===== src/rtl/bpu_pkg.sv =====
// bpu_pkg: shared types, widths and index hash for the
// branch-predictor table update path.
package bpu_pkg;

   localparam int IDX_W = 10;
   localparam int TAG_W = 8;
   localparam int ENTRY = 1 << IDX_W;

   typedef enum logic {
      ST_INIT = 1'b0,
      ST_RUN  = 1'b1
   } bpu_state_e;

   typedef struct packed {
      logic [IDX_W-1:0] idx;
      logic [TAG_W-1:0] tag;
      logic             taken;
      logic [31:0]      target;
   } bpu_upd_t;

   function automatic logic [IDX_W-1:0] bpu_idx(
      input logic [31:0] pc
   );
      return {pc[29:24] ^ pc[23:18] ^ pc[17:12] ^ pc[11:6],
              pc[5:2]};
   endfunction

   function automatic bpu_upd_t bpu_mk(
      input logic [31:0] pc,
      input logic        taken,
      input logic [31:0] target
   );
      bpu_upd_t e;
      e.idx    = bpu_idx(pc);
      e.tag    = pc[31:32-TAG_W];
      e.taken  = taken;
      e.target = target;
      return e;
   endfunction

endpackage


===== src/rtl/bpu_upd_fifo.sv =====
// bpu_upd_fifo: 2-write / 1-read synchronous FIFO of table updates.
// Writes land in order push0 then push1; occupancy is wptr - rptr.
module bpu_upd_fifo
   import bpu_pkg::*;
#(
   parameter int DEPTH = 8,
   localparam int AW   = $clog2(DEPTH)
) (
   input  logic        clk_i,
   input  logic        rst_ni,
   input  logic        flush_i,
   input  logic [1:0]  push_cnt_i,
   input  bpu_upd_t    push0_i,
   input  bpu_upd_t    push1_i,
   input  logic        pop_i,
   output bpu_upd_t    head_o,
   output logic [AW:0] occ_o
);

   bpu_upd_t    mem_q [DEPTH];
   logic [AW:0] wptr_q, wptr_d;
   logic [AW:0] rptr_q, rptr_d;
   logic [AW-1:0] wa0, wa1;

   assign wa0 = wptr_q[AW-1:0];
   assign wa1 = wa0 + 1'b1;

   always_ff @(posedge clk_i) begin
      if (push_cnt_i != 2'd0) mem_q[wa0] <= push0_i;
      if (push_cnt_i == 2'd2) mem_q[wa1] <= push1_i;
   end

   always_comb begin
      wptr_d = wptr_q + {{(AW-1){1'b0}}, push_cnt_i};
      rptr_d = rptr_q + {{AW{1'b0}}, pop_i};
      if (flush_i) begin
         wptr_d = '0;
         rptr_d = '0;
      end
   end

   always_ff @(posedge clk_i or negedge rst_ni) begin
      if (!rst_ni) begin
         wptr_q <= '0;
         rptr_q <= '0;
      end else begin
         wptr_q <= wptr_d;
         rptr_q <= rptr_d;
      end
   end

   assign occ_o  = wptr_q - rptr_q;
   assign head_o = mem_q[rptr_q[AW-1:0]];

endmodule


===== src/rtl/bpu_upd_sched.sv =====
// bpu_upd_sched: buffers EX branch resolutions and drains them to the
// BHT/BTB write port; sequences the invalidate sweep. Option: BPU_UPD_BYPASS_EN.
module bpu_upd_sched #(
   parameter int DEPTH = 8,
   parameter int IDX_W = 10,
   parameter int TAG_W = 8
) (
   input  logic             cpu_clk,
   input  logic             cpu_rstn,
   input  logic             clr_req,
   input  logic             ex_valid1,
   input  logic             ex_is_bj_1,
   input  logic [31:0]      ex_pc_1,
   input  logic             real_taken1,
   input  logic [31:0]      real_addr1,
   input  logic             ex_valid2,
   input  logic             ex_is_bj_2,
   input  logic [31:0]      ex_pc_2,
   input  logic             real_taken2,
   input  logic [31:0]      real_addr2,
   output logic             upd_ready,
   output logic             tbl_valid,
   input  logic             tbl_ready,
   output logic             tbl_clr,
   output logic [IDX_W-1:0] tbl_idx,
   output logic [TAG_W-1:0] tbl_tag,
   output logic             tbl_taken,
   output logic [31:0]      tbl_target,
   output logic             init_busy,
   output logic [15:0]      drop_cnt
);

   import bpu_pkg::*;

   localparam int AW = $clog2(DEPTH);
   localparam logic [AW:0] DEPTH_C = (AW+1)'(DEPTH);
   localparam logic [AW:0] TWO_C = (AW+1)'(2);
   localparam logic [IDX_W-1:0] SWEEP_MAX = '1;
   localparam int PT = bpu_pkg::TAG_W;

   bpu_state_e       state_q, state_d;
   logic [IDX_W-1:0] sweep_q, sweep_d;
   logic             vld_q, vld_d;
   logic             clr_q, clr_d;
   logic [IDX_W-1:0] idx_q, idx_d;
   logic [TAG_W-1:0] tag_q, tag_d;
   logic             tkn_q, tkn_d;
   logic [31:0]      tgt_q, tgt_d;
   logic             rdy_q, rdy_d;
   logic [15:0]      drop_q, drop_d;
   logic [16:0]      drop_sum;

   bpu_upd_t    e1, e2, s0, s1, f0, f1, head;
   logic        elig1, elig2, run, fits, accept, drop;
   logic        byp, byp_fire, load_en, direct, pop, f_empty;
   logic [1:0]  n_elig, s_cnt, f_cnt;
   logic [AW:0] occ, occ_nxt, free;

   assign e1 = bpu_mk(ex_pc_1, real_taken1, real_addr1);
   assign e2 = bpu_mk(ex_pc_2, real_taken2, real_addr2);

   // A taken slot 1 redirects fetch, so slot 2 is wrong-path.
   assign elig1  = ex_valid1 & ex_is_bj_1;
   assign elig2  = ex_valid2 & ex_is_bj_2 & ~(elig1 & real_taken1);
   assign n_elig = {1'b0, elig1} + {1'b0, elig2};

   assign run     = (state_q == ST_RUN);
   assign f_empty = (occ == '0);
   assign free    = DEPTH_C - occ;
   assign fits    = free >= {{(AW-1){1'b0}}, n_elig};
   assign accept  = run & ~clr_req & fits & (n_elig != 2'd0);
   assign drop    = run & ~clr_req & ~fits;
   assign load_en = run & (~vld_q | tbl_ready);

`ifdef BPU_UPD_BYPASS_EN
   assign byp = run & f_empty & ~vld_q & elig1 & ~clr_req;
`else
   assign byp = 1'b0;
`endif
   assign byp_fire = byp & tbl_ready;

   // Accepted entries in program order, minus any bypassed slot 1.
   always_comb begin
      s0    = byp_fire ? e2 : (elig1 ? e1 : e2);
      s1    = e2;
      s_cnt = 2'd0;
      if (accept) s_cnt = byp_fire ? n_elig - 2'd1 : n_elig;
   end

   // An idle output stage takes the first entry straight away.
   assign direct = load_en & f_empty & (s_cnt != 2'd0);
   assign f_cnt  = direct ? s_cnt - 2'd1 : s_cnt;
   assign f0     = direct ? s1 : s0;
   assign f1     = s1;

   bpu_upd_fifo #(.DEPTH(DEPTH)) u_fifo (
      .clk_i      (cpu_clk),
      .rst_ni     (cpu_rstn),
      .flush_i    (clr_req),
      .push_cnt_i (f_cnt),
      .push0_i    (f0),
      .push1_i    (f1),
      .pop_i      (pop),
      .head_o     (head),
      .occ_o      (occ)
   );

   always_comb begin
      state_d = state_q;
      sweep_d = sweep_q;
      vld_d   = vld_q;
      clr_d   = clr_q;
      idx_d   = idx_q;
      tag_d   = tag_q;
      tkn_d   = tkn_q;
      tgt_d   = tgt_q;
      pop     = 1'b0;
      if (clr_req) begin
         state_d = ST_INIT;
         sweep_d = '0;
         vld_d   = 1'b1;
         clr_d   = 1'b1;
         idx_d   = '0;
         tag_d   = '0;
         tkn_d   = 1'b0;
         tgt_d   = '0;
      end else if (state_q == ST_INIT) begin
         vld_d = 1'b1;
         clr_d = 1'b1;
         idx_d = sweep_q;
         if (vld_q && tbl_ready) begin
            if (sweep_q == SWEEP_MAX) begin
               state_d = ST_RUN;
               sweep_d = '0;
               vld_d   = 1'b0;
               clr_d   = 1'b0;
            end else begin
               sweep_d = sweep_q + 1'b1;
               idx_d   = sweep_q + 1'b1;
            end
         end
      end else if (load_en) begin
         clr_d = 1'b0;
         if (direct) begin
            vld_d = 1'b1;
            idx_d = s0.idx[IDX_W-1:0];
            tag_d = s0.tag[PT-1 -: TAG_W];
            tkn_d = s0.taken;
            tgt_d = s0.target;
         end else if (!f_empty) begin
            vld_d = 1'b1;
            idx_d = head.idx[IDX_W-1:0];
            tag_d = head.tag[PT-1 -: TAG_W];
            tkn_d = head.taken;
            tgt_d = head.target;
            pop   = 1'b1;
         end else begin
            vld_d = 1'b0;
         end
      end
   end

   always_comb begin
      occ_nxt  = occ + {{(AW-1){1'b0}}, f_cnt} - {{AW{1'b0}}, pop};
      if (clr_req) occ_nxt = '0;
      rdy_d    = ((DEPTH_C - occ_nxt) >= TWO_C) & (state_d == ST_RUN);
      drop_sum = {1'b0, drop_q} + {15'd0, n_elig};
      drop_d   = drop_q;
      if (drop) drop_d = drop_sum[16] ? 16'hFFFF : drop_sum[15:0];
   end

   always_ff @(posedge cpu_clk or negedge cpu_rstn) begin
      if (!cpu_rstn) begin
         state_q <= ST_INIT;
         sweep_q <= '0;
         vld_q   <= 1'b0;
         clr_q   <= 1'b0;
         idx_q   <= '0;
         tag_q   <= '0;
         tkn_q   <= 1'b0;
         tgt_q   <= '0;
         rdy_q   <= 1'b0;
         drop_q  <= '0;
      end else begin
         state_q <= state_d;
         sweep_q <= sweep_d;
         vld_q   <= vld_d;
         clr_q   <= clr_d;
         idx_q   <= idx_d;
         tag_q   <= tag_d;
         tkn_q   <= tkn_d;
         tgt_q   <= tgt_d;
         rdy_q   <= rdy_d;
         drop_q  <= drop_d;
      end
   end

   assign tbl_valid  = vld_q | byp;
   assign tbl_clr    = clr_q;
   assign tbl_idx    = byp ? e1.idx[IDX_W-1:0] : idx_q;
   assign tbl_tag    = byp ? e1.tag[PT-1 -: TAG_W] : tag_q;
   assign tbl_taken  = byp ? e1.taken : tkn_q;
   assign tbl_target = byp ? e1.target : tgt_q;
   assign upd_ready  = rdy_q;
   assign init_busy  = (state_q == ST_INIT);
   assign drop_cnt   = drop_q;

endmodule


===== config.mk =====
export PLATFORM = ihp-sg13g2
export DESIGN_NAME = bpu_upd_sched
export DESIGN_NICKNAME = d
export VERILOG_FILES = /design/src/rtl/bpu_pkg.sv /design/src/rtl/bpu_upd_fifo.sv /design/src/rtl/bpu_upd_sched.sv
export SDC_FILE = /design/constraint.sdc
export NUM_CORES = 1
export LEC_CHECK = 0
export ABC_AREA = 1
export BUFFER_PORTS_ARGS = -buffer_cell sg13g2_buf_1
export CORE_UTILIZATION = 45
export DETAILED_ROUTE_END_ITERATION = 6
export GPL_TIMING_DRIVEN = 0
export PLACE_DENSITY = 0.66
export SLEW_MARGIN = 30
export SYNTH_ARGS = -nofsm -noshare
export SYNTH_HDL_FRONTEND = slang
export SYNTH_SLANG_ARGS = --single-unit

===== constraint.sdc =====
create_clock -name cpu_clk -period 2.6 [get_ports cpu_clk]
set_clock_uncertainty 0.2 [all_clocks]
set_input_delay 0.26 -clock cpu_clk [delete_from_list [all_inputs] [get_ports cpu_clk]]
set_output_delay 0.26 -clock cpu_clk [all_outputs]
set_load 0.02 [all_outputs]

# Word level (Yosys, flattened, before mapping)

Memories as Yosys holds them, arrays and structs flattened.
Index checks and enable logic that the tools add are counted.

Memory bits (writable): 408
Flip-flop bits (word level): 89
Output and inout bits: 71
Memories: 1
Bits of input ports: 138

Multiplexer cells: 56
Add/subtract/negate cells: 12
Order comparisons: 2
Reduce and logical (&&, ||, !) cells: 11
Eq/ne operators: 6
Bitwise logic cells: 24

Memory list:

| memory       | words | bits a word | read ports | clocked after memory_dff | wr ports | RTL line           | source |
|---|---|---|---|---|---|---|---|
| u_fifo.mem_q | 8     | 51          | 1          | 0                        | 2        | bpu_upd_fifo.sv:20 | `bpu_upd_t mem_q [DEPTH];` |

Operators by type and width:

| kind                    | number |
|---|---|
| $mux W32                | 5 |
| $mux W10                | 11 |
| $mux W51                | 2 |
| $mux W8                 | 5 |
| $xor A6 B6 Y6           | 6 |
| $mux W1                 | 27 |
| $add A16 B2 Y17         | 1 |
| $mux W16                | 1 |
| $and A1 B1 Y1           | 12 |
| $mux W4                 | 3 |
| $reduce_bool A2 Y1      | 6 |
| $add A10 B1 Y10 const B | 1 |
| $eq A10 B10 Y1 const B  | 1 |
| $add A4 B2 Y4           | 2 |
| $sub A4 B4 Y4 const A   | 2 |
| $not A1 Y1              | 5 |
| $add A4 B1 Y4           | 1 |
| $ge A4 B2 Y1            | 1 |
| $ge A4 B2 Y1 const B    | 1 |
| $logic_not A4 Y1        | 1 |
| $mux W2                 | 2 |
| $ne A4 B4 Y1 const B    | 1 |
| $reduce_and A2 Y1       | 2 |
| $sub A4 B1 Y4           | 1 |
| 11 further kinds        | 11 |

# Logic depth before layout (Yosys ltp)

Gate-level depths: netlist of the first run.

Depth after elaboration: 20
Mapped depth: 24

# Modules after synthesis

Synthesis of the first run repeated with hierarchy kept, for this count alone.

Cells, all modules: 4632
Area, all modules: 60569.9 um^2

Modules (own cells, without submodules):

| module        | cells each | area an instance (um^2) | seq. area each (um^2) | instances |
|---|---|---|---|---|
| bpu_upd_fifo  | 3726       | 49669.2                 | 20379.3               | 1 |
| bpu_upd_sched | 906        | 10900.7                 | 3968.1                | 1 |

# Worst setup path before layout of the first run

OpenSTA, ideal clock, no wires.

Path kind: reg2reg
Start point: register u_fifo.wptr_q[0]
End point: register drop_q[11], in the netlist drop_cnt[11]
Required time: 2279 ps
Stages on the path, launching flop included: 21
Clock period less this slack: 2169 ps
Setup slack: 431 ps
Arrival: 1848 ps
Library setup time: 121 ps
Cell sequence: dfrbpq_1 > buf_16 > inv_16 > nand2_2 > a21oi_2 > xnor2_1 > buf_8 > nand2_2 > nand2_2 > nand2_2 > nor2_2 > nand3_1 > buf_4 > nor3_2 > nand3_1 > nand2b_2 > nand2b_2 > nor2_2 > nand3_1 > xnor2_1 > nand2_1

Word-level cells in the longest chain between the ends: 5

RTL lines:

| item                   | RTL line             | source |
|---|---|---|
| from (decl)            | bpu_upd_fifo.sv:21   | `logic [AW:0] wptr_q, wptr_d;` |
| from (signal assigned) | bpu_upd_fifo.sv:47   | `wptr_q <= wptr_d;` |
| $sub A4 B4 Y4          | bpu_upd_fifo.sv:52   | `assign occ_o = wptr_q - rptr_q;` |
| $sub A4 B4 Y4          | bpu_upd_sched.sv:69  | `assign free = DEPTH_C - occ;` |
| $ge A4 B2 Y1           | bpu_upd_sched.sv:70  | `assign fits = free >= {{(AW-1){1'b0}}, n_elig};` |
| $not A1 Y1             | bpu_upd_sched.sv:72  | `assign drop = run & ~clr_req & ~fits;` |
| $and A1 B1 Y1          | bpu_upd_sched.sv:72  |  |
| to (signal assigned)   | bpu_upd_sched.sv:194 | `drop_q <= drop_d;` |
| to (decl)              | bpu_upd_sched.sv:50  | `logic [15:0] drop_q, drop_d;` |

No other way between the ends.
A chain may end at the register's enable or synchronous reset.

# Final worst setup path of the first run

Start point: register u_fifo.rptr_q[1]
End point: register tag_q[7]

Word-level cells in the longest chain between the ends: 12

RTL lines:

| item                       | RTL line             | source |
|---|---|---|
| from (decl)                | bpu_upd_fifo.sv:22   | `logic [AW:0] rptr_q, rptr_d;` |
| from (signal assigned)     | bpu_upd_fifo.sv:48   | `rptr_q <= rptr_d;` |
| $sub A4 B4 Y4              | bpu_upd_fifo.sv:52   |  |
| $sub A4 B4 Y4              | bpu_upd_sched.sv:69  |  |
| $ge A4 B2 Y1               | bpu_upd_sched.sv:70  |  |
| $and A1 B1 Y1 (2 in a row) | bpu_upd_sched.sv:71  | `assign accept = run & ~clr_req & fits & (n_elig != 2'd0);` |
| $mux W2                    | bpu_upd_sched.sv:87  | `if (accept) s_cnt = byp_fire ? n_elig - 2'd1 : n_elig;` |
| $reduce_bool A2 Y1         | bpu_upd_sched.sv:91  | `assign direct = load_en & f_empty & (s_cnt != 2'd0);` |
| $and A1 B1 Y1              | bpu_upd_sched.sv:91  |  |
| $mux W8                    | bpu_upd_sched.sv:144 | `if (direct) begin` |
| $mux W8                    | bpu_upd_sched.sv:142 | `end else if (load_en) begin` |
| $mux W8                    | bpu_upd_sched.sv:127 | `end else if (state_q == ST_INIT) begin` |
| $mux W8                    | bpu_upd_sched.sv:118 | `if (clr_req) begin` |
| to (signal assigned)       | bpu_upd_sched.sv:190 | `tag_q <= tag_d;` |
| to (decl)                  | bpu_upd_sched.sv:46  | `logic [TAG_W-1:0] tag_q, tag_d;` |

Several ways; a longest one is shown, not always the timed one. The select of a mux whose other input is x is not followed.

==> flow_metrics.py, run 1 <==
metrics = {
    "floorplan": {
        "die_height_um": 383,
        "die_x_um": 383,
        "fp-row-count": 91,
        "design.portCount": 209,
        "die_area_um2": 147000,
        "tap-cell-count": 0,
        "core-area_um2": 120000,
        "start_util_pct": 45.6,
    },
    "clock_tree": {
        "clkSinkCount": 497,
        "cts_buffers": 80,
        "worstSkewPairLatency_ns": 0.34,
        "root_buffer": "buf_16",
        "cts_tree": "done",
        "clockBufferDepth": 3,
        "cts.htree.levels": 4,
        "cts.clk_slew.worst_paths_ns": 0.03,
    },
    "sta": {
        "final.setup.worst_slack_ns": -0.00396,
        "timing.hold.ws_ns": 0.0380,
        "final-max-slew-violation-count": 0,
        "max_slew_margin_pct": 79.3,
        "maxClockFrequency_mhz": 384,
        "drv_fanout": 1,
        "grt_setup_unrepaired": "yes",
        "post-route-min-period_ns": 2.60,
        "total_count_of_hold_check_failures_in_the_final_report": 0,
        "timing.final.crit_share_pct": 100,
        "worst_slew_pin_slew_ns": 0.518,
        "setup-violations-final": 1,
    },
    "global_route": {
        "global_route.usage.total_pct": 18.6,
        "globalRoutemetal3Util_pct": 31.4,
        "grt_antenna_before_repair": 0,
        "use_metal2_pct": 39.2,
        "gr-usage-metal4_pct": 3.47,
        "grt.overflow.total": 0,
        "first_pass_grt_wire_length_mm": 293,
        "grt.busiest_layer": "Metal2",
        "maximum_number_of_pins_on_one_net_before_global_route_repair": 17,
        "number_of_global_route_vias_before_repair": 32100,
    },
    "outcome": {
        "failing_checks": "fanout limit, setup timing",
        "outcome": "complete, but fails checks",
    },
    "setup_path": {
        "worst-r2r-setup-slack_ns": -0.004,
        "crit_path_top_delay_cell": "buf_2",
        "crit_path_kind": "flop to flop",
        "worst_setup_path_startpoint": "u_fifo.rptr_q[1]",
        "cp_num_buf_inv": 7,
        "critical_path.endpoint_type": "flop",
        "cp_common_cell": "buf_1",
        "cp_max_fo": 8,
        "timing.rr.start": "u_fifo.rptr_q[1]",
        "cp_data_arrival_time_ns": 2.62,
        "largest_stage_delay_on_the_critical_path_ns": 0.28,
        "worst_setup_path_start_kind": "flop",
        "critical_path.top_delay_family": "buffers and inverters",
        "worst-r2r-cell-count": 13,
        "r2r-end": "tag_q[7]",
        "path_cells": "buf_8 > buf_1 > buf_1 > buf_1 > buf_2 > buf_1 > buf_2 > a21oi_1 > o21ai_1 > nand3_1 > nand3_1 > nand3_1 > o21ai_1",
        "worst_ep_required_time_ns": 2.62,
    },
    "final_layout": {
        "stdcell_area_um2": 69700,
        "finish.cell_count_without_fillers": 5184,
        "areaGrowthSynthToFinish_pct": 27.6,
        "layout.nets": 5319,
        "share_of_cells_above_drive_strength_1_pct": 11.1,
    },
    "drt": {
        "post_drt_via_cell_ratio": 6.81,
        "finalWirelength_mm": 219,
        "routed_wire_length_per_instance_um": 42.2,
        "drt_pre_antenna_iters": 5,
        "routedLengthmetal2_mm": 82.9,
        "dr_wl_metal3_mm": 99.6,
        "num_vias": 35300,
        "detailedRoute.firstIterationViolations": 3905,
        "postRouteAntennaNets": 0,
        "route.detailed.drc": 0,
        "routed_length_on_metal4_mm": 30.0,
    },
    "place": {
        "dpl.cell_count": 4984,
        "final_hpwl_dp_mm": 170,
        "place_area_um2": 61100,
        "globalplace.congestion": 0.532,
        "pre_cts_ws_ns": -1.35,
        "buffer_ports.inserted": 168,
    },
    "logic_synthesis": {
        "synthesis.yosys.warnings": 1,
        "synth.lib_cells_used.distinct": 35,
        "post_synth_design_cell_area_um2": 54600,
        "synth-seq-cells": 497,
        "seq_area_frac_synth_pct": 44.6,
        "avgSynthCellArea_um2": 13.3,
        "syn-instance-count": 4089,
    },
    "hold_path": {
        "min_to": "u_fifo.mem_q[4][37]",
        "worstHoldStart": "ex_pc_2[28]",
        "hold_path_class": "input pin to flop",
        "timing.hold.worst_path_depth": 3,
    },
    "power_and_ir_drop": {
        "total_leakage_power_uw": 3.54,
        "peakVddDrop_uv": 7290,
        "power_per_cell_area_nw_per_um2": 267,
        "post-layout-total-power_uw": 18600,
    },
    "job": {
        "drv_cap": 0,
    },
}
==> worst max path at each step <==
stage,endpoint,cells after the start
finish,tag_q[7],13
global route,u_fifo.mem_q[0][45],23
CTS,tgt_q[18],18
detailed placement,tag_q[5],17
global placement,tag_q[5],15
floorplan,drop_cnt[11],20
==> cell usage in the layout, fill, tap and decap left out, drive strengths merged <==
cell type	n
inv	368
dlygate4sd3	40
nand3b	2
a22oi	45
and2	13
xor2	16
nand2	580
a221oi	12
nor4	4
nor2	432
xnor2	45
mux2	1
antennanp	2
o21ai	586
tiehi	408
nand3	332
buf	1058
nand2b	8
a21o	16
a21oi	655
nor3	40
nor2b	15
nand4	9
dfrbpq	497
==> where the power goes <==
part	switching [uW]	internal, uW
registers	27.9	10400
logic	707	319
clock network	2560	4590
total	3290	15300
==> cells by family (layout without fill, tap and decap cells) <==
| kind of cell | after synthesis | in the layout | synth area share (%) |
|---|---|---|---|
| xor gates and xnor gates | 61 | 61 | 1.62 |
| other | 1 | 410 | 0.0133 |
| AOI/OAI and AO/OA | 1314 | 1314 | 22.2 |
| and+or+nand+nor | 1435 | 1435 | 20.8 |
| muxes | 1 | 1 | 0.0332 |
| DFF | 497 | 497 | 44.6 |
| buffers and inverters | 780 | 1466 | 10.7 |
==> layout make-up <==
class                           count  area (um^2)
Clock buffer                       82         3720
Sequential cell                   497        24400
Clock inverter                      1         5.44
Multi-Input combinational cell   2811        24600
Fill cell                        6663        50000
Buffer                            407         4520
Inverter                          367         2110
Antenna cell                        2         10.9
Tie cell                          408         2960
Timing Repair Buffer              609         7390
==> cells in the mapped netlist, drive strengths merged <==
cell,instances,share of area [%]
mux2,1,0.033
nor2,432,5.8
nand3,332,5.5
nor4,4,0.10
nor2b,15,0.25
a21oi,655,11
nand2b,8,0.15
xor2,16,0.43
nand2,580,7.8
a221oi,12,0.32
dfrbpq,497,45
o21ai,586,9.7
a21o,16,0.37
nand3b,2,0.047
inv,367,3.8
xnor2,45,1.2
nor3,40,0.70
a22oi,45,0.89
tiehi,1,0.013
and2,13,0.22
nand4,9,0.18
buf,413,6.9
==> what timing repair did <==
item                       in CTS  in global routing
setup endpoints to repair     459                439
setup buffers                  34                 52
resized for setup             358                326
hold endpoints to repair       83                  0
hold buffers                   40                  0
pin swaps                      14                 44
==> per-layer routing <==
layer,part of all wire [%],up-vias
Metal1,-,15700
Metal2,38,16200
Metal3,45,2988
Metal4,14,448
Metal5,2.9,-
==> flip-flops by register name (all words and copies together) (netlist names), 4 cells and up <==
register,flops
sweep_q,10
idx_q,10
tag_q,8
drop_cnt,16
u_fifo.rptr_q,4
tgt_q,32
u_fifo.wptr_q,4
u_fifo.mem_q,408
==> worst min-delay path, cell delays in order <==
cell	delay, ns
buf_1	0.13
nand2_1	0.07
nand3_1	0.07
==> through the flow <==
stage / TNS (ns) / util [%]
after detailed placement: -302.74 / 51.0
final: -0.00396 / 58.2
after floorplan: 0 / -
after global routing: -1.95 / 58.2
after CTS: 0 / 56.0
after global placement: -158.97 / 49.1
No activity file was read; power rests on OpenSTA's default activity.
==> run 2, diff against run 1 <==
Settings changed: CELL_PAD_IN_SITES_DETAIL_PLACEMENT set to 1, CELL_PAD_IN_SITES_GLOBAL_PLACEMENT set to 1, PLACE_DENSITY 0.66 to 0.82.
==> flow_metrics.py, run 2 (synthesis gave the netlist of run 1 again) <==
metrics = {
    "outcome": {
        "outcome": "complete, but fails checks",
        "failing_checks": "fanout limit, setup timing",
    },
    "setup_path": {
        "worst_ep_required_time_ns": 2.60,
        "cp_data_arrival_time_ns": 2.67,
        "critical_path.endpoint_type": "flop",
        "cp_max_fo": 7,
        "largest_stage_delay_on_the_critical_path_ns": 0.36,
        "worst_setup_path_startpoint": "clr_req",
        "timing.rr.start": "u_fifo.wptr_q[1]",
        "crit_path_kind": "input pin to flop",
        "crit_path_top_delay_cell": "dlygate4sd3_1",
        "worst_setup_path_start_kind": "input pin",
        "cp_common_cell": "buf_1",
    },
    "power_and_ir_drop": {
        "power.share.combinational_pct": 5.6,
        "power.switching_fraction_pct": 18.0,
        "total_leakage_power_uw": 3.03,
        "peakVddDrop_uv": 7350,
        "power_share_of_the_clock_group_pct": 38.4,
        "switchingPower_uw": 3360,
        "power_per_cell_area_nw_per_um2": 272,
        "seqPwrFrac_pct": 55.9,
        "power.internal_uw": 15300,
        "post-layout-total-power_uw": 18700,
    },
    "clock_tree": {
        "cts.htree.levels": 4,
        "root_buffer": "buf_16",
        "worstSkewPairLatency_ns": 0.34,
        "cts.clk_slew.worst_paths_ns": 0.03,
        "clkSinkCount": 497,
        "cts_tree": "done",
        "cts_buffers": 80,
        "clockBufferDepth": 3,
    },
    "drt": {
        "drt_pre_antenna_iters": 7,
        "num_vias": 36100,
        "postRouteAntennaNets": 0,
        "routed_wire_length_per_instance_um": 45.8,
        "route.detailed.drc": 0,
        "post_drt_via_cell_ratio": 6.98,
        "finalWirelength_mm": 237,
        "detailedRoute.firstIterationViolations": 4013,
    },
    "sta": {
        "final-max-slew-violation-count": 0,
        "max_slew_margin_pct": 79.6,
        "grt_setup_unrepaired": "yes",
        "timing.hold.ws_ns": 0.0436,
        "drv_fanout": 1,
        "timing.final.crit_share_pct": 102,
        "maxClockFrequency_mhz": 375,
        "setup-violations-final": 4,
        "total_count_of_hold_check_failures_in_the_final_report": 0,
        "post-route-min-period_ns": 2.66,
        "final.setup.worst_slack_ns": -0.0636,
        "worst_slew_pin_slew_ns": 0.511,
    },
    "job": {
        "drv_cap": 0,
    },
    "global_route": {
        "grt.overflow.total": 0,
        "global_route.usage.total_pct": 19.9,
        "grt_antenna_before_repair": 0,
        "first_pass_grt_wire_length_mm": 315,
        "maximum_number_of_pins_on_one_net_before_global_route_repair": 17,
        "number_of_global_route_vias_before_repair": 33500,
    },
    "final_layout": {
        "share_of_cells_above_drive_strength_1_pct": 11.0,
        "largest_reg_flops": 408,
        "finish.utilization_pct": 57.4,
        "layout_commonest_cell": "a21oi_1",
        "areaGrowthSynthToFinish_pct": 25.9,
        "number_of_antenna_diodes": 0,
        "layout.nets": 5309,
        "mostFrequentLayoutCells": "a21oi_1 (647), o21ai_1 (586), buf_1 (569)",
        "max_flop_register": "u_fifo.mem_q",
    },
    "place": {
        "pre_cts_ws_ns": -1.42,
        "final_hpwl_dp_mm": 181,
        "globalplace.congestion": 0.531,
        "buffer_ports.inserted": 168,
    },
    "floorplan": {
        "die_x_um": 383,
        "core-area_um2": 120000,
        "start_util_pct": 45.6,
        "tap-cell-count": 0,
        "die_height_um": 383,
        "die_area_um2": 147000,
        "fp-row-count": 91,
        "design.portCount": 209,
    },
    "hold_path": {
        "hold_path_class": "input pin to flop",
        "worstHoldStart": "ex_pc_2[24]",
    },
}
run 2: cell count changes in the layout (fill, tap and decap cells not counted), sizes merged:
cell	before	now
antennanp	2	0
buf	1058	1048
run 2: final timing paths:
kind / end / slack [ns] / cells after the start
worst max-delay path: u_fifo.mem_q[5][44] / -0.06 / 26
worst min-delay path: u_fifo.mem_q[4][33] / 0.04 / 3
worst max register to register: u_fifo.mem_q[5][44] / -0.03 / 26
worst min register to register: u_fifo.mem_q[6][45] / 0.09 / 2
max in group asynchronous: drop_cnt[3] / 0.62 / 6
min in group asynchronous: tgt_q[31] / 0.58 / 2
run 2: per-layer routing:
layer / share of wire (%) / track usage (%) / wire (um) / up-vias
Metal5: 2.5 / 1.18 / 5890 / -
Metal4: 12 / 3.94 / 28600 / 360
Metal3: 45 / 33.5 / 107000 / 2827
Metal2: 40 / 42.0 / 95600 / 17300
Metal1: - / - / - / 15700
run 2: power by group through the flow:
stage | logic [uW] | registers, uW | clock network (uW)
floorplan | 584 | 10500 | 0
finish | 1060 | 10500 | 7190
CTS | 994 | 10500 | 7080
global placement | 883 | 10500 | 0
detailed placement | 943 | 10500 | 0
global route | 1140 | 10500 | 7380
run 2: area by class of cell:
| cell class | instances | area [um^2] |
|---|---|---|
| fillers | 8531 | 51000 |
| multi-input cells | 2811 | 24500 |
| flip-flops and latches | 497 | 24300 |
| repair buffers | 598 | 6760 |
| plain buffers | 408 | 4290 |
| clock buffers | 82 | 3720 |
| tie cells | 408 | 2960 |
| inverters | 367 | 2110 |
| clock inverters | 1 | 5.44 |
run 2: stage by stage:
step	setup TNS [ns]	cells	area (um^2)
2_1_floorplan	0	4496	57500
3_3_place_gp	-164.67	4664	58800
3_5_place_dp	-310.32	4983	61100
4_1_cts	0	5124	67000
5_1_grt	-11.45	5172	68700
6_report	-0.123	5172	68700
run 2: what timing repair did:
item / CTS / global route
endpoints found under the hold margin: 79 / 0
cloned: 0 / 0
setup endpoints to repair: 460 / 442
hold buffers: 40 / 0
pin swaps: 13 / 40
setup buffers: 21 / 50
gates resized for setup: 379 / 223
run 2: worst max-delay path: cells and delay by family:
family / cells / cell delay (ns)
AO/OA/AOI/OAI: 3 / 0.26
buffers and inverters: 16 / 1.55
AND/OR/NAND/NOR: 7 / 0.57
==> run 3, diff against run 2 <==
Settings changed: PLACE_DENSITY 0.82 to 0.77, SLEW_MARGIN 30 to unset.
==> flow_metrics.py, run 3 (synthesis gave the netlist of run 1 again) <==
metrics = {
    "final_layout": {
        "layout_commonest_cell": "a21oi_1",
        "share_of_cells_above_drive_strength_1_pct": 13.8,
        "finish.utilization_pct": 60.1,
        "areaGrowthSynthToFinish_pct": 31.8,
        "mostFrequentLayoutCells": "a21oi_1 (633), o21ai_1 (586), buf_1 (571)",
        "layout.nets": 5379,
        "largest_reg_flops": 408,
        "max_flop_register": "u_fifo.mem_q",
    },
    "setup_path": {
        "crit_path_top_delay_cell": "buf_1",
        "worst_setup_path_start_kind": "input pin",
        "path_cells": "buf_1 > nand2_1 > buf_4 > buf_1 > buf_1 > buf_1 > buf_1 > o21ai_1 > o21ai_1 > buf_1 > a21oi_1 > o21ai_1",
        "critical_path.endpoint_type": "flop",
        "worst_ep_required_time_ns": 2.61,
        "largest_stage_delay_on_the_critical_path_ns": 0.47,
        "worst-r2r-setup-slack_ns": -0.15,
        "crit_path_kind": "input pin to flop",
        "cp_max_fo": 8,
        "cp_data_arrival_time_ns": 2.80,
        "cp_common_cell": "buf_1",
    },
    "global_route": {
        "number_of_global_route_vias_before_repair": 33600,
        "grt_antenna_before_repair": 0,
        "grt.overflow.total": 0,
        "global_route.usage.total_pct": 20.5,
        "first_pass_grt_wire_length_mm": 321,
        "maximum_number_of_pins_on_one_net_before_global_route_repair": 17,
    },
    "sta": {
        "final-max-slew-violation-count": 0,
        "grt_setup_unrepaired": "yes",
        "worst_slew_pin_slew_ns": 0.548,
        "final.setup.tns_ns": -8.92,
        "max_slew_margin_pct": 78.1,
        "setup-violations-final": 252,
        "post-route-min-period_ns": 2.79,
        "timing.final.crit_share_pct": 107,
        "final.setup.worst_slack_ns": -0.192,
        "drv_fanout": 1,
        "total_count_of_hold_check_failures_in_the_final_report": 0,
        "maxClockFrequency_mhz": 358,
        "timing.hold.ws_ns": 0.0578,
    },
    "drt": {
        "routed_length_on_metal4_mm": 29.8,
        "routedLengthmetal2_mm": 99.6,
        "finalWirelength_mm": 247,
        "drt_pre_antenna_iters": 5,
        "routed_wire_length_per_instance_um": 47.2,
        "postRouteAntennaNets": 0,
        "post_drt_via_cell_ratio": 6.89,
        "detailedRoute.firstIterationViolations": 4083,
        "dr_wl_metal3_mm": 111,
        "num_vias": 36100,
        "route.detailed.drc": 0,
    },
    "place": {
        "buffer_ports.inserted": 168,
        "globalplace.congestion": 0.526,
        "pre_cts_ws_ns": -1.37,
        "final_hpwl_dp_mm": 185,
    },
    "clock_tree": {
        "cts_buffers": 80,
        "worstSkewPairLatency_ns": 0.35,
        "clockBufferDepth": 3,
        "cts.clk_slew.worst_paths_ns": 0.03,
        "cts_tree": "done",
        "cts.htree.levels": 4,
        "root_buffer": "buf_16",
        "clkSinkCount": 497,
    },
    "floorplan": {
        "core-area_um2": 120000,
        "design.portCount": 209,
        "die_height_um": 383,
        "die_x_um": 383,
        "tap-cell-count": 0,
        "start_util_pct": 45.6,
        "fp-row-count": 91,
        "die_area_um2": 147000,
    },
    "power_and_ir_drop": {
        "power_per_cell_area_nw_per_um2": 260,
        "peakVddDrop_uv": 8040,
        "total_leakage_power_uw": 2.91,
    },
    "outcome": {
        "outcome": "complete, but fails checks",
        "failing_checks": "fanout limit, setup timing",
    },
    "hold_path": {
        "hold_path_class": "input pin to flop",
    },
    "job": {
        "drv_cap": 0,
    },
}
==> run 3: per-stage QoR <==
| stage | power (uW) | cells | cell area [um^2] |
|---|---|---|---|
| finish | 18700 | 5243 | 71900 |
| CTS | 18500 | 5163 | 67400 |
| global placement | 11400 | 4664 | 58800 |
| floorplan | 11100 | 4496 | 57500 |
| global route | 19000 | 5242 | 71900 |
| detailed placement | 11500 | 4983 | 61100 |
==> run 3: where the power goes <==
part / internal, uW / switching [uW]
clock: 4590 / 2610
sequential: 10400 / 28.1
combinational: 327 / 755
==> run 3: critical path: cells and delay by family <==
family | cells | cell delay, ns
buffers and inverters | 7 | 1.79
AO/OA/AOI/OAI | 4 | 0.71
AND/OR/NAND/NOR | 1 | 0.04
==> run 3: final cells by class <==
type                       count  area, um^2
tie                          408        2960
fill                        8258       47800
multi-input combinational   2811       24900
antenna                        1        5.44
sequential                   497       24300
buffer                       407        5050
clock buffer                  82        3720
timing repair buffer         669        8850
clock inverter                 1        5.44
inverter                     367        2120
==> run 3: routing by layer <==
layer / track usage [%] / part of all wire, %
Metal3: 34.8 / 45
Metal2: 42.8 / 40
Metal5: 1.33 / 2.7
Metal4: 3.87 / 12
==> run 3: worst paths after layout <==
path	endpoint	startpoint	cells after the start
min	u_fifo.mem_q[4][36]	ex_pc_2[27]	3
max	u_fifo.mem_q[6][31]	ex_is_bj_1	12
min in group asynchronous	tgt_q[5]	cpu_rstn	2
max reg2reg	tkn_q	u_fifo.rptr_q[0]	12
min reg2reg	u_fifo.mem_q[0][11]	u_fifo.mem_q[0][11]	2
max in group asynchronous	idx_q[5]	cpu_rstn	6
==> run 3: repair_timing <==
action	in CTS	in global routing
endpoints found under the setup margin	462	449
cloned	0	0
hold buffers	41	1
gates resized for setup	394	533
pin swaps	17	99
endpoints found under the hold margin	82	1
setup buffers	58	97
